### src/rtl/timer_counter_pkg.sv
// Shared definitions for the memory-mapped down-counter: register offsets,
// CTRL field layout, MODE encodings and FSM state encodings.
package timer_counter_pkg;

  localparam logic [3:0] TC_CTRL   = 4'h0;
  localparam logic [3:0] TC_PRESET = 4'h4;
  localparam logic [3:0] TC_COUNT  = 4'h8;
  localparam logic [3:0] TC_RSVD   = 4'hC;

  localparam int CTRL_EN_BIT   = 0;
  localparam int CTRL_MODE_LSB = 1;
  localparam int CTRL_MODE_MSB = 2;
  localparam int CTRL_IM_BIT   = 3;

  typedef enum logic [1:0] {
    MODE_ONESHOT = 2'b00,
    MODE_RELOAD  = 2'b01,
    MODE_RSVD2   = 2'b10,
    MODE_RSVD3   = 2'b11
  } mode_e;

  typedef enum logic [1:0] {
    ST_IDLE = 2'b00,
    ST_LOAD = 2'b01,
    ST_CNT  = 2'b10,
    ST_INT  = 2'b11
  } state_e;

  // Field order mirrors the CTRL register bit layout {IM, MODE, EN}.
  typedef struct packed {
    logic  im;
    mode_e mode;
    logic  en;
  } ctrl_t;

  function automatic logic [1:0] word_idx(input logic [3:0] offset);
    return offset[3:2];
  endfunction

  // Reserved MODE encodings fall back to one-shot behaviour.
  function automatic logic is_reload(input mode_e mode);
    return (mode == MODE_RELOAD);
  endfunction

endpackage

### src/rtl/timer_counter_if.sv
// Register-window bus between the address bridge (master) and the timer (slave).
interface timer_counter_if #(
  parameter int ADDR_BITS = 4
);
  logic [ADDR_BITS-1:0] addr;
  logic                 we;
  logic [31:0]          wdata;
  logic [31:0]          rdata;

  modport master (
    output addr,
    output we,
    output wdata,
    input  rdata
  );

  modport slave (
    input  addr,
    input  we,
    input  wdata,
    output rdata
  );
endinterface

### src/rtl/timer_counter.sv
// Programmable down-counter with a 3-word register window (CTRL/PRESET/COUNT)
// and a flag-based interrupt request gated by CTRL.IM.
module timer_counter
  import timer_counter_pkg::*;
#(
  parameter int ADDR_BITS = 4
) (
  input  logic              clk,
  input  logic              reset,
  timer_counter_if.slave    bus,
  output logic              irq
);

  logic [ADDR_BITS-1:0] addr_s;
  logic [1:0]           idx_s;
  logic                 unused_addr_s;
  logic                 wr_ctrl_s;
  logic                 wr_preset_s;
  logic                 irq_set_s;

  state_e      state_d, state_q;
  ctrl_t       ctrl_d, ctrl_q;
  logic [31:0] preset_d, preset_q;
  logic [31:0] count_d, count_q;
  logic        irq_flag_d, irq_flag_q;

  assign addr_s        = bus.addr;
  assign idx_s         = addr_s[3:2];
  assign unused_addr_s = ^addr_s[1:0];
  assign wr_ctrl_s     = bus.we && (idx_s == word_idx(TC_CTRL));
  assign wr_preset_s   = bus.we && (idx_s == word_idx(TC_PRESET));

  // Next-state, counter and register-window update logic.
  always_comb begin
    state_d    = state_q;
    ctrl_d     = ctrl_q;
    preset_d   = preset_q;
    count_d    = count_q;
    irq_flag_d = irq_flag_q;
    irq_set_s  = 1'b0;

    case (state_q)
      ST_IDLE: begin
        if (ctrl_q.en) begin
          state_d = ST_LOAD;
        end else begin
          state_d = ST_IDLE;
        end
      end
      ST_LOAD: begin
        count_d = preset_q;
        state_d = ST_CNT;
      end
      ST_CNT: begin
        if (!ctrl_q.en) begin
          state_d = ST_IDLE;
        end else if (count_q == 32'd0) begin
          state_d   = ST_INT;
          irq_set_s = 1'b1;
        end else begin
          count_d = count_q - 32'd1;
        end
      end
      ST_INT: begin
        // Auto-reload skips IDLE so the whole period is PRESET+3 cycles.
        if (is_reload(ctrl_q.mode)) begin
          irq_flag_d = 1'b0;
          state_d    = ST_LOAD;
        end else begin
          ctrl_d.en = 1'b0;
          state_d   = ST_IDLE;
        end
      end
      default: begin
        state_d = ST_IDLE;
      end
    endcase

    // A CPU CTRL write overrides the FSM's own EN clear; expiry beats the flag clear.
    if (wr_ctrl_s) begin
      ctrl_d.en   = bus.wdata[CTRL_EN_BIT];
      ctrl_d.mode = mode_e'(bus.wdata[CTRL_MODE_MSB:CTRL_MODE_LSB]);
      ctrl_d.im   = bus.wdata[CTRL_IM_BIT];
      if (!irq_set_s) begin
        irq_flag_d = 1'b0;
      end else begin
        irq_flag_d = 1'b1;
      end
    end else if (irq_set_s) begin
      irq_flag_d = 1'b1;
    end else begin
      irq_flag_d = irq_flag_d;
    end

    if (wr_preset_s) begin
      preset_d = bus.wdata;
    end else begin
      preset_d = preset_q;
    end
  end

  // State and register flops with synchronous reset.
  always_ff @(posedge clk) begin
    if (reset) begin
      state_q    <= ST_IDLE;
      ctrl_q     <= '{im: 1'b0, mode: MODE_ONESHOT, en: 1'b0};
      preset_q   <= 32'd0;
      count_q    <= 32'd0;
      irq_flag_q <= 1'b0;
    end else begin
      state_q    <= state_d;
      ctrl_q     <= ctrl_d;
      preset_q   <= preset_d;
      count_q    <= count_d;
      irq_flag_q <= irq_flag_d;
    end
  end

  // Zero-wait-state read mux over the register window.
  always_comb begin
    case (idx_s)
      2'd0:    bus.rdata = {28'h0, ctrl_q};
      2'd1:    bus.rdata = preset_q;
      2'd2:    bus.rdata = count_q;
      default: bus.rdata = 32'h0;
    endcase
  end

  assign irq = irq_flag_q & ctrl_q.im;

endmodule

### src/flat_wrapper.sv
// flat-port wrapper written by rule: the top's interface ports become plain ports
module timer_counter_flat import timer_counter_pkg::*;
#(
  parameter int ADDR_BITS = 4
)
  (clk, reset, irq, bus_addr, bus_we, bus_wdata, bus_rdata);
  timer_counter_if #(.ADDR_BITS(ADDR_BITS)) bus_i ();
  input  logic clk;
  input  logic reset;
  output logic irq;
  input wire logic [$bits(bus_i.addr)-1:0] bus_addr;
  input wire logic [$bits(bus_i.we)-1:0] bus_we;
  input wire logic [$bits(bus_i.wdata)-1:0] bus_wdata;
  output wire logic [$bits(bus_i.rdata)-1:0] bus_rdata;
  assign bus_i.addr = bus_addr;
  assign bus_i.we = bus_we;
  assign bus_i.wdata = bus_wdata;
  assign bus_rdata = bus_i.rdata;
  timer_counter #(.ADDR_BITS(ADDR_BITS)) u_core (.clk(clk), .reset(reset), .bus(bus_i), .irq(irq));
endmodule
### config.mk
export PLATFORM = asap7
export DESIGN_NAME = timer_counter_flat
export DESIGN_NICKNAME = d
export VERILOG_FILES = /design/src/rtl/timer_counter_pkg.sv /design/src/rtl/timer_counter_if.sv /design/src/rtl/timer_counter.sv /design/src/flat_wrapper.sv
export SDC_FILE = /design/constraint.sdc
export NUM_CORES = 1
export LEC_CHECK = 0
export ABC_AREA = 1
export BUFFER_PORTS_ARGS = -buffer_cell BUFx2_ASAP7_75t_R
export CORE_MARGIN = 1
export CORE_UTILIZATION = 57
export CORNER = WC
export DETAILED_ROUTE_END_ITERATION = 8
export GPL_TIMING_DRIVEN = 0
export PLACE_DENSITY = 0.83
export SLEW_MARGIN = 5
export SYNTH_ARGS = -nofsm -noshare
export SYNTH_HDL_FRONTEND = slang
export SYNTH_SLANG_ARGS = --single-unit
### constraint.sdc
# times in ps, capacitances in fF
create_clock -name clk -period 606 [get_ports clk]
set_input_delay 121.2 -clock clk [delete_from_list [all_inputs] [get_ports clk]]
set_output_delay 121.2 -clock clk [all_outputs]
set_load 2 [all_outputs]
==> tab_implementation.tex, run 1 <==
\begin{tabular}{lr}
\hline
Metric & Value \\
\hline
\multicolumn{2}{l}{\textbf{Pwr}} \\
Pwr Density & 3260 nW/um2 \\
Worst IR Drop VDD & about 1400 uV \\
Power share of the sequential group & 0.429 \\
Net switching fraction of the power & 0.318 \\
Fraction of power consumed by the clock network & 0.276 \\
P\_leak & 1090 nW \\
Combinational power share & 0.295 \\
Cell internal pwr & 186 uW \\
Switching power of the nets & 87.0 uW \\
\multicolumn{2}{l}{\textbf{Finish}} \\
Fillers & 717 \\
Fraction of layout instances using a drive strength above 1 & 0.317 \\
Final standard cell utilization of the core & 0.649 \\
Number of antenna repair diodes & 0 \\
Area grow syn2layout & 12.1\% \\
Non-filler instance count after layout & 825 \\
Net total in the final layout & around 780 \\
\multicolumn{2}{l}{\textbf{Status}} \\
Run status & finished, final reports clean \\
\multicolumn{2}{l}{\textbf{Worst hold path}} \\
Type of the tightest min-delay check & primary input to register \\
Hold path endpoint & u\_core.ctrl\_q[2] \\
Hold path start & bus\_wdata[2] \\
Hold Crit Depth & 2 \\
\multicolumn{2}{l}{\textbf{Worst setup path}} \\
Reg-to-reg setup timing slack & 94 ps \\
Maximum net fanout on the critical path & 10 \\
Worst Reg-to-Reg Cells & 9 \\
End of the worst register-to-register path & u\_core.count\_q[4] \\
Arrival time at the worst endpoint & 417 ps \\
Element type at the critical path start & primary input \\
Reg2reg start & u\_core.count\_q[0] \\
Type of element capturing the critical path & output port \\
Crit path kind & primary input to output port \\
Critical path required time & 485 ps \\
\multicolumn{2}{l}{\textbf{CTS}} \\
Number of buffers created by CTS & 9 \\
Post-CTS Hold Buffers & 0 \\
Clock Pin Slew Worst Setup and Hold Paths & 34 ps \\
CTS-repair resized insts & 0 \\
TritonCTS clock tree & done \\
Clock latency reported for the late side of the worst-skew pair & just under 100 ps \\
Clock tree buffer depth & 2 \\
Post-CTS repair timing setup buffer count & 0 \\
Deepest level of the CTS H-tree & 3 \\
CTS Root Buffer Type & BUFx4\_ASAP7\_75t\_R \\
CTS sink count & 71 \\
\multicolumn{2}{l}{\textbf{Placed design}} \\
Total instance count after detailed placement & 810 \\
Sum of net half-perimeters after detailed placement & about 1400 um \\
PortBufs & 68 \\
Place WS & $\sim$74 ps \\
Placer congestion estimate & about 0.60 \\
\multicolumn{2}{l}{\textbf{Detailed routing}} \\
Final WL & around 1800 um \\
Count of TritonRoute iterations in the first routing pass & 4 \\
Per-cell via count in the routed design & 7.30 \\
Residual DRC & 0 \\
Via count & 6019 \\
Routed Antenna Nets & 0 \\
Starting DRT DRC Count & between 100 and 150 \\
Routed len/inst & $\sim$2.2 um \\
\multicolumn{2}{l}{\textbf{Global route}} \\
Via count of the first global-routing pass & 5723 \\
Global routing usage summed across all routing layers & 0.126 \\
Global-route wire length before repair & around 2800 um \\
Maximum number of pins on one net before global-route repair & 12 \\
Leftover overflow at the end of global routing & 0 \\
\multicolumn{2}{l}{\textbf{Floorplanning}} \\
X dimension of the die & 13.5 um \\
Site row count & 42 \\
Number of I/O pins & 72 \\
Area of the core region & 129 um2 \\
Die height & 13.5 um \\
Die Footprint & 181 um2 \\
Starting density of the core & 0.579 \\
\multicolumn{2}{l}{\textbf{Yosys}} \\
Share of synthesized cell area in full adder, half adder and majority cells & 0 \\
Synth top area share & 0.277 \\
Cell accounting for the most synthesized area & DFFHQNx1\_ASAP7\_75t\_R \\
XOR/XNOR Fraction of Synth Area & 0.0365 \\
Synthesized netlist net count & 697 \\
Most area-consuming cells after synthesis & DFFHQNx1\_ASAP7\_75t\_R, NAND2x1\_ASAP7\_75t\_R, NOR2x1\_ASAP7\_75t\_R, BUFx2\_ASAP7\_75t\_R, AOI21x1\_ASAP7\_75t\_R \\
Total number of yosys warnings & 1 \\
Asr flop ratio synth & 0 \\
Cell Area, Synth & about 75 um2 \\
Cell count after synthesis & between 600 and 700 \\
Synthesized-area fraction occupied by ao, oa, aoi and oai cells & 0.277 \\
Sequential cell area fraction in the yosys report & 0.277 \\
Syn avg cell area & 0.114 um2 \\
Library cells used by synthesis & 28 \\
Simple-gate share of the synthesized area & 0.284 \\
Commonest cells in the netlist & NAND2x1\_ASAP7\_75t\_R, INVx1\_ASAP7\_75t\_R, NOR2x1\_ASAP7\_75t\_R \\
Dominant cell by count in the synthesized netlist & NAND2x1\_ASAP7\_75t\_R \\
Ys flop type & DFFHQNx1\_ASAP7\_75t\_R \\
Main combinational cell family by area after synthesis & simple AND/OR/NAND/NOR gates \\
Register bit count reported by yosys & between 70 and 80 \\
\multicolumn{2}{l}{\textbf{STA}} \\
Total count of hold-check failures in the final report & 0 \\
Post-route clock skew & 6.69 ps \\
Relative max-transition margin & 0.353 \\
Final worst slack & 67.3 ps \\
Final setup violation count & 0 \\
Final number of max-transition violations & 0 \\
Achievable clock frequency & 1860 MHz \\
Minimum clock period & 539 ps \\
Measured slew at the worst slew-check pin & between 200 and 250 ps \\
Unrepaired setup endpoints after global routing & no \\
Post-route fraction of the period consumed by the critical path & 0.889 \\
TNS Setup & 0 ps \\
\multicolumn{2}{l}{\textbf{Job}} \\
Maximum Capacitance Violations & 0 \\
\hline
\end{tabular}
## state kept, by name (all words and copies together), names as in the netlist
signal             count
u_core.count_q        32
u_core.preset_q       32
u_core.irq_flag_q      1
u_core.ctrl_q          4
u_core.state_q         2
## power by group through the flow
stage	Clock [mW]	Combinational [mW]	Sequential (mW)
2_1_floorplan	0	0.0660	0.121
3_3_place_gp	0	0.0787	0.122
3_5_place_dp	0	0.0796	0.122
4_1_cts	0.0754	0.0799	0.117
5_1_grt	0.0791	0.0837	0.118
6_report	0.0756	0.0807	0.117
## routing by layer
metal / routed length, um / part of all wire / track usage
M5: 71 / 0.039 / 0.0436
M3: 914 / 0.50 / 0.266
M2: 609 / 0.34 / 0.273
M6: 0 / 0 / 0
M4: 215 / 0.12 / 0.0277
M7: 0 / 0 / 0
## worst max-delay path by stage
stage	startpoint	endpoint	slack [ps]	cells after the start
floorplan	u_core.count_q[0]	u_core.count_q[4]	150	9
global placement	bus_addr[2]	bus_rdata[2]	77	7
detailed placement	bus_addr[2]	bus_rdata[2]	74	7
CTS	bus_addr[2]	bus_rdata[2]	73	7
global route	bus_addr[2]	bus_rdata[3]	55	7
finish	bus_addr[2]	bus_rdata[2]	67	7
## area by class of cell
type / instances / area [um2] / share of cell area
buffer: 73 / 5.48 / 0.0654
clock buffer: 13 / 1.52 / 0.0181
clock inverter: 2 / 0.146 / 0.00174
inverter: 88 / 3.88 / 0.0463
multi-input combinational: 426 / 44.7 / 0.533
sequential: 71 / 20.7 / 0.247
tap: 84 / 2.45 / 0.0292
timing repair buffer: 68 / 4.96 / 0.0591
## cells in the final DEF, fill, tap and decap left out, types with 4 or more instances in the layout
cell                  synthesis  routed
BUFx2_ASAP7_75t_R            66     135
NOR2x1_ASAP7_75t_R           74      74
BUFx3_ASAP7_75t_R             6       6
OA21x2_ASAP7_75t_R           11      11
OR4x1_ASAP7_75t_R            32      32
OAI21x1_ASAP7_75t_R          29      29
DFFHQNx1_ASAP7_75t_R         71      71
AO21x1_ASAP7_75t_R           24      24
AO221x1_ASAP7_75t_R           4       4
AO22x1_ASAP7_75t_R           29      29
XOR2x2_ASAP7_75t_R           16      16
AOI21x1_ASAP7_75t_R          41      41
OA211x2_ASAP7_75t_R          33      33
INVx1_ASAP7_75t_R            87      87
AND3x1_ASAP7_75t_R           11      11
AND2x2_ASAP7_75t_R           11      11
BUFx4_ASAP7_75t_R             0       9
NAND2x1_ASAP7_75t_R          91      91
## logic make-up (layout without fill, tap and decap cells)
logic type	after synthesis	count (layout)
simple gates	231	231
compound gates	178	178
buf+inv	161	244
flops	71	71
xor+xnor	17	17
## metrics by stage
step	hold WS, ps	total power [mW]	cell area [um2]
2_1_floorplan	92.6	0.187	74.8
4_1_cts	59.3	0.273	83.8
3_5_place_dp	97.4	0.201	82.2
3_3_place_gp	94.6	0.200	82.2
5_1_grt	54.1	0.280	83.8
6_report	59.5	0.274	83.8
## worst max-delay path, stage by stage
cell                 delay [ps]
BUFx2_ASAP7_75t_R            29
INVx1_ASAP7_75t_R            18
BUFx2_ASAP7_75t_R            50
NOR2x1_ASAP7_75t_R           46
BUFx2_ASAP7_75t_R            59
AO221x1_ASAP7_75t_R          54
BUFx2_ASAP7_75t_R            36
Power figures use the tool's default switching activity.
==> inputs of run 2 (changes only) <==
- CELL_PAD_IN_SITES_DETAIL_PLACEMENT: not set -> 1
- CELL_PAD_IN_SITES_GLOBAL_PLACEMENT: not set -> 1
- CORE_UTILIZATION: 57 -> 46
- PLACE_DENSITY: 0.83 -> 0.86
- SLEW_MARGIN: 5 -> 25
==> run 2 against run 1 <==
Net effect: die area rose by 20%; cell area rose by 0.85%; count of clock-buffer cells in the layout rose by 3.
==> tab_implementation.tex, run 2 (same netlist as run 1, synthesis figures left out) <==
\begin{tabular}{lr}
\hline
Metric & Value \\
\hline
\multicolumn{2}{l}{\textbf{CTS}} \\
Clock latency reported for the late side of the worst-skew pair & 95 ps \\
CTS sink count & 71 \\
Post-CTS repair timing setup buffer count & 0 \\
Clock tree buffer depth & 2 \\
Deepest level of the CTS H-tree & 3 \\
Clock Pin Slew Worst Setup and Hold Paths & 36 ps \\
CTS Root Buffer Type & BUFx4\_ASAP7\_75t\_R \\
Post-CTS Hold Buffers & 0 \\
Number of buffers created by CTS & 9 \\
TritonCTS clock tree & done \\
CTS-repair resized insts & 0 \\
\multicolumn{2}{l}{\textbf{Pwr}} \\
Final Total Pwr & 291 uW \\
Net switching fraction of the power & 0.306 \\
Pwr Density & 3440 nW/um2 \\
Power share of the sequential group & 0.403 \\
Switching power of the nets & 89.0 uW \\
Worst IR Drop VDD & 1230 uV \\
Cell internal pwr & 201 uW \\
Fraction of power consumed by the clock network & 0.318 \\
P\_leak & between 1000 and 1500 nW \\
Combinational power share & 0.279 \\
\multicolumn{2}{l}{\textbf{Floorplanning}} \\
Die height & 14.8 um \\
Number of I/O pins & 72 \\
Starting density of the core & 0.474 \\
X dimension of the die & around 15 um \\
Area of the core region & 158 um2 \\
Die Footprint & 218 um2 \\
Site row count & 46 \\
\multicolumn{2}{l}{\textbf{Detailed routing}} \\
Residual DRC & 0 \\
Starting DRT DRC Count & 77 \\
Per-cell via count in the routed design & 7.16 \\
Routed len/inst & roughly 2.4 um \\
Via count & $\sim$6000 \\
Final WL & 2000 um \\
Routed Antenna Nets & 0 \\
Count of TritonRoute iterations in the first routing pass & 4 \\
\multicolumn{2}{l}{\textbf{STA}} \\
Unrepaired setup endpoints after global routing & no \\
Final worst slack & 61.6 ps \\
Achievable clock frequency & roughly 1800 MHz \\
Minimum clock period & 544 ps \\
Post-route clock skew & around 6.8 ps \\
Measured slew at the worst slew-check pin & 202 ps \\
Post-route fraction of the period consumed by the critical path & 0.898 \\
Total count of hold-check failures in the final report & 0 \\
TNS Setup & 0 ps \\
Final setup violation count & 0 \\
Relative max-transition margin & 0.368 \\
Final number of max-transition violations & 0 \\
\multicolumn{2}{l}{\textbf{Worst setup path}} \\
Arrival time at the worst endpoint & 423 ps \\
Cell at the slowest stage of the critical path & BUFx2\_ASAP7\_75t\_R \\
Crit path top cell by count & BUFx2\_ASAP7\_75t\_R \\
Crit path kind & primary input to output port \\
Stage delay of the slowest cell on the critical path & 62 ps \\
Maximum net fanout on the critical path & 10 \\
Element type at the critical path start & primary input \\
Critical path required time & 485 ps \\
Type of element capturing the critical path & output port \\
Worst-path cell chain & BUFx2, INVx1, BUFx2, NOR2x1, BUFx2, AO22x1, BUFx2 \\
\multicolumn{2}{l}{\textbf{Placed design}} \\
Cell Area, Placed & approximately 82 um2 \\
Placer congestion estimate & 0.568 \\
PortBufs & 68 \\
Sum of net half-perimeters after detailed placement & 1580 um \\
Place WS & 64.8 ps \\
\multicolumn{2}{l}{\textbf{Worst hold path}} \\
Type of the tightest min-delay check & primary input to register \\
\multicolumn{2}{l}{\textbf{Global route}} \\
Global routing usage summed across all routing layers & 0.116 \\
Maximum number of pins on one net before global-route repair & 12 \\
Leftover overflow at the end of global routing & 0 \\
Via count of the first global-routing pass & 5973 \\
Global-route wire length before repair & 3080 um \\
\multicolumn{2}{l}{\textbf{Job}} \\
Maximum Capacitance Violations & 0 \\
\multicolumn{2}{l}{\textbf{Finish}} \\
Area grow syn2layout & 13.1\% \\
Fraction of layout instances using a drive strength above 1 & 0.318 \\
Commonest cells after routing, fill and taps aside & BUFx2\_ASAP7\_75t\_R, NAND2x1\_ASAP7\_75t\_R, INVx1\_ASAP7\_75t\_R \\
Most common cell after layout, fill and taps aside & BUFx2\_ASAP7\_75t\_R \\
Number of antenna repair diodes & 0 \\
Net total in the final layout & 776 \\
Fillers & 1222 \\
Final instance area & 84.6 um2 \\
Top flop regs & u\_core.count\_q x32, u\_core.preset\_q x32, u\_core.ctrl\_q x4 \\
\multicolumn{2}{l}{\textbf{Status}} \\
Run status & finished, final reports clean \\
\hline
\end{tabular}
==> run 2: cell count changes in the layout (fill, tap and decap cells not counted) <==
cell	delta
BUFx24_ASAP7_75t_R	+1
INVx3_ASAP7_75t_R	-2
BUFx4f_ASAP7_75t_R	+1
BUFx2_ASAP7_75t_R	+1
==> run 2: cell type report <==
type | count | area, um2 | area share
Buffer | 73 | 5.48 | 0.0648
Clock buffer | 16 | 2.14 | 0.0253
Inverter | 88 | 3.88 | 0.0459
Multi-Input combinational cell | 426 | 44.7 | 0.529
Sequential cell | 71 | 20.7 | 0.245
Tap cell | 92 | 2.68 | 0.0317
Timing Repair Buffer | 68 | 4.96 | 0.0586
==> run 2: through the flow <==
step / util / hold WS (ps) / cells
after global placement: 0.523 / 96.3 / 818
after floorplan: - / 92.6 / 658
after CTS: 0.537 / 59.1 / 834
after detailed placement: 0.523 / 100 / 818
after global routing: 0.537 / 55.8 / 834
final: 0.537 / 61.4 / 834
==> run 2: power groups by stage <==
stage                     combinational (mW)  clock [mW]  sequential, mW
after global routing                  0.0845      0.0963           0.117
final                                 0.0811      0.0927           0.117
after floorplan                       0.0660           0           0.121
after detailed placement              0.0805           0           0.122
after CTS                             0.0807      0.0927           0.117
after global placement                0.0791           0           0.122
==> run 2: final timing paths <==
| kind | start | endpoint | cells after the start | slack [ps] |
|---|---|---|---|---|
| hold / removal | bus_wdata[1] | u_core.ctrl_q[1] | 2 | 61 |
| setup reg to reg | u_core.count_q[0] | u_core.count_q[4] | 9 | 90 |
| setup / recovery | bus_addr[2] | bus_rdata[11] | 7 | 62 |
| hold reg to reg | u_core.count_q[2] | u_core.count_q[2] | 1 | 99 |
==> run 2: metal layers <==
metal,up-vias,global-route usage,wire (um)
M1,2311,-,-
M2,3294,0.257,760
M3,310,0.243,1020
M4,59,0.0222,151
M5,0,0.0346,63
M6,0,0,0
M7,-,0,0
==> run 2: worst max-delay path, delay by kind of cell <==
kind                   cells  cell delay (ps)
AOI/OAI and AO/OA          1               54
buffers and inverters      5              198
and+or+nand+nor            1               48
==> inputs of run 3 (changes only) <==
- CORE_UTILIZATION: 46 -> 47
- CTS_BUF_LIST: not set -> BUFx2_ASAP7_75t_R BUFx4_ASAP7_75t_R BUFx8_ASAP7_75t_R
- PLACE_DENSITY: 0.86 -> 0.87
==> run 3 against run 2 <==
Net effect: maximum frequency about the same; wire length down 1.6%; critical endpoint is now bus_rdata[14]; hold slack lost 2.8 ps; clock power shrank 28%; register-to-register slack improved by 2 ps; first-iteration DRC count increased by 66%.
==> tab_implementation.tex, run 3 (same netlist as run 1, synthesis figures left out) <==
\begin{tabular}{lr}
\hline
Metric & Value \\
\hline
\multicolumn{2}{l}{\textbf{Worst setup path}} \\
Worst-path cell chain & BUFx2, BUFx2, NOR2x1, BUFx2, AO22x1, BUFx2 \\
Reg-to-reg setup timing slack & around 92 ps \\
Worst Reg-to-Reg Cells & 9 \\
Capturing element of the worst setup path & bus\_rdata[14] \\
Crit path kind & primary input to output port \\
Sum of buffers and inverters on the critical path & 4 \\
Arrival time at the worst endpoint & 423 ps \\
Crit. Startpoint & bus\_addr[3] \\
Element type at the critical path start & primary input \\
End of the worst register-to-register path & u\_core.count\_q[4] \\
Maximum net fanout on the critical path & 10 \\
Critical path required time & 485 ps \\
Type of element capturing the critical path & output port \\
Reg2reg start & u\_core.count\_q[0] \\
Stage delay of the slowest cell on the critical path & 63 ps \\
Cell at the slowest stage of the critical path & BUFx2\_ASAP7\_75t\_R \\
CP top delay family & buffers and inverters \\
Crit path top cell by count & BUFx2\_ASAP7\_75t\_R \\
Path length in cells of the critical path & 6 \\
\multicolumn{2}{l}{\textbf{STA}} \\
Minimum clock period & 544 ps \\
Relative max-transition margin & 0.378 \\
Post-route fraction of the period consumed by the critical path & 0.898 \\
Unrepaired setup endpoints after global routing & no \\
TNS Setup & 0 ps \\
Measured slew at the worst slew-check pin & 199 ps \\
Post-route clock skew & 6.41 ps \\
Final number of max-transition violations & 0 \\
Final setup violation count & 0 \\
Total count of hold-check failures in the final report & 0 \\
Achievable clock frequency & around 1800 MHz \\
\multicolumn{2}{l}{\textbf{Global route}} \\
Global routing usage summed across all routing layers & 0.115 \\
Leftover overflow at the end of global routing & 0 \\
Global-route wire length before repair & 3020 um \\
Maximum number of pins on one net before global-route repair & 13 \\
Via count of the first global-routing pass & 5860 \\
\multicolumn{2}{l}{\textbf{CTS}} \\
Number of buffers created by CTS & 9 \\
Clock latency reported for the late side of the worst-skew pair & 96 ps \\
Post-CTS repair timing setup buffer count & 0 \\
CTS Root Buffer Type & BUFx4\_ASAP7\_75t\_R \\
Clock Pin Slew Worst Setup and Hold Paths & 38 ps \\
Clock tree buffer depth & 2 \\
Post-CTS Hold Buffers & 0 \\
CTS-repair resized insts & 0 \\
Deepest level of the CTS H-tree & 3 \\
CTS sink count & 71 \\
TritonCTS clock tree & done \\
\multicolumn{2}{l}{\textbf{Placed design}} \\
PortBufs & 68 \\
Sum of net half-perimeters after detailed placement & between 1500 and 2000 um \\
Placer congestion estimate & 0.591 \\
\multicolumn{2}{l}{\textbf{Pwr}} \\
Final Total Pwr & $\sim$270 uW \\
Worst IR Drop VDD & 1000 uV \\
Switching power of the nets & 90.0 uW \\
Fraction of power consumed by the clock network & 0.252 \\
Net switching fraction of the power & 0.339 \\
Power share of the sequential group & 0.442 \\
Pwr Density & 3170 nW/um2 \\
Combinational power share & 0.306 \\
P\_leak & 1080 nW \\
Cell internal pwr & 174 uW \\
\multicolumn{2}{l}{\textbf{Finish}} \\
Most common cell after layout, fill and taps aside & BUFx2\_ASAP7\_75t\_R \\
Fraction of layout instances using a drive strength above 1 & 0.318 \\
Commonest cells after routing, fill and taps aside & BUFx2\_ASAP7\_75t\_R, NAND2x1\_ASAP7\_75t\_R, INVx1\_ASAP7\_75t\_R \\
Number of antenna repair diodes & 0 \\
Footprint of the multi-input gates & 44.7 um2 \\
Fillers & 1190 \\
Top flop regs & u\_core.count\_q x32, u\_core.preset\_q x32, u\_core.ctrl\_q x4 \\
Net total in the final layout & about 780 \\
Register Area & 20.7 um2 \\
Area grow syn2layout & 12.1\% \\
\multicolumn{2}{l}{\textbf{Detailed routing}} \\
Final WL & 1970 um \\
Count of TritonRoute iterations in the first routing pass & 4 \\
Starting DRT DRC Count & 128 \\
Per-cell via count in the routed design & 7.26 \\
Routed Antenna Nets & 0 \\
Residual DRC & 0 \\
Routed len/inst & 2.36 um \\
M4 routed WL & roughly 150 um \\
M3 Routed Length & 989 um \\
Via count & 6052 \\
Sum of routed wire segments on M2 & 759 um \\
\multicolumn{2}{l}{\textbf{Status}} \\
Run status & finished, final reports clean \\
\multicolumn{2}{l}{\textbf{Worst hold path}} \\
Hold path start & bus\_wdata[1] \\
Hold Crit Depth & 2 \\
Type of the tightest min-delay check & primary input to register \\
\multicolumn{2}{l}{\textbf{Floorplanning}} \\
Die Footprint & $\sim$210 um2 \\
Site row count & 46 \\
X dimension of the die & 14.6 um \\
Area of the core region & 156 um2 \\
Die height & 14.6 um \\
Starting density of the core & 0.479 \\
Number of I/O pins & 72 \\
\multicolumn{2}{l}{\textbf{Job}} \\
Maximum Capacitance Violations & 0 \\
\hline
\end{tabular}
run 3: cell count changes in the layout (fill, tap and decap cells not counted), sizes merged:
| cell | before | now |
|---|---|---|
| BUF | 157 | 151 |
| INV | 88 | 94 |
run 3: worst min-delay path by stage:
stage	endpoint	slack, ps
global placement	u_core.count_q[2]	95
floorplan	u_core.count_q[2]	93
finish	u_core.ctrl_q[1]	59
detailed placement	u_core.count_q[2]	97
global route	u_core.ctrl_q[1]	52
CTS	u_core.ctrl_q[1]	57
run 3: cell type report:
type / instances / area share
sequential: 71 / 0.247
clock inverter: 6 / 0.00522
multi-input combinational: 426 / 0.533
buffer: 73 / 0.0654
timing repair buffer: 68 / 0.0591
inverter: 88 / 0.0463
tap: 92 / 0.0320
clock buffer: 10 / 0.0118
run 3: through the flow:
stage                     setup slack, ps  hold WS, ps   util  instances  instance area (um2)
after global routing                 56.1         51.6  0.537        834                 83.8
after floorplan                       150         92.6      -        658                 74.8
after CTS                            65.4         57.0  0.537        834                 83.8
after global placement               70.1         94.6  0.527        818                 82.4
final                                61.8         58.6  0.537        834                 83.8
after detailed placement             66.8         96.8  0.527        818                 82.4
run 3: power by group through the flow:
stage | Clock (mW) | Sequential, mW | Combinational [mW]
2_1_floorplan | 0 | 0.121 | 0.0660
3_3_place_gp | 0 | 0.122 | 0.0795
3_5_place_dp | 0 | 0.122 | 0.0806
4_1_cts | 0.0673 | 0.117 | 0.0809
5_1_grt | 0.0710 | 0.117 | 0.0846
6_report | 0.0669 | 0.117 | 0.0813
run 3: routing by layer:
layer,up-vias,GRT usage,part of all wire
M3,350,0.244,0.50
M4,60,0.0239,0.078
M6,0,0,0
M1,2311,-,-
M5,0,0.0327,0.033
M2,3331,0.254,0.39
M7,-,0,0
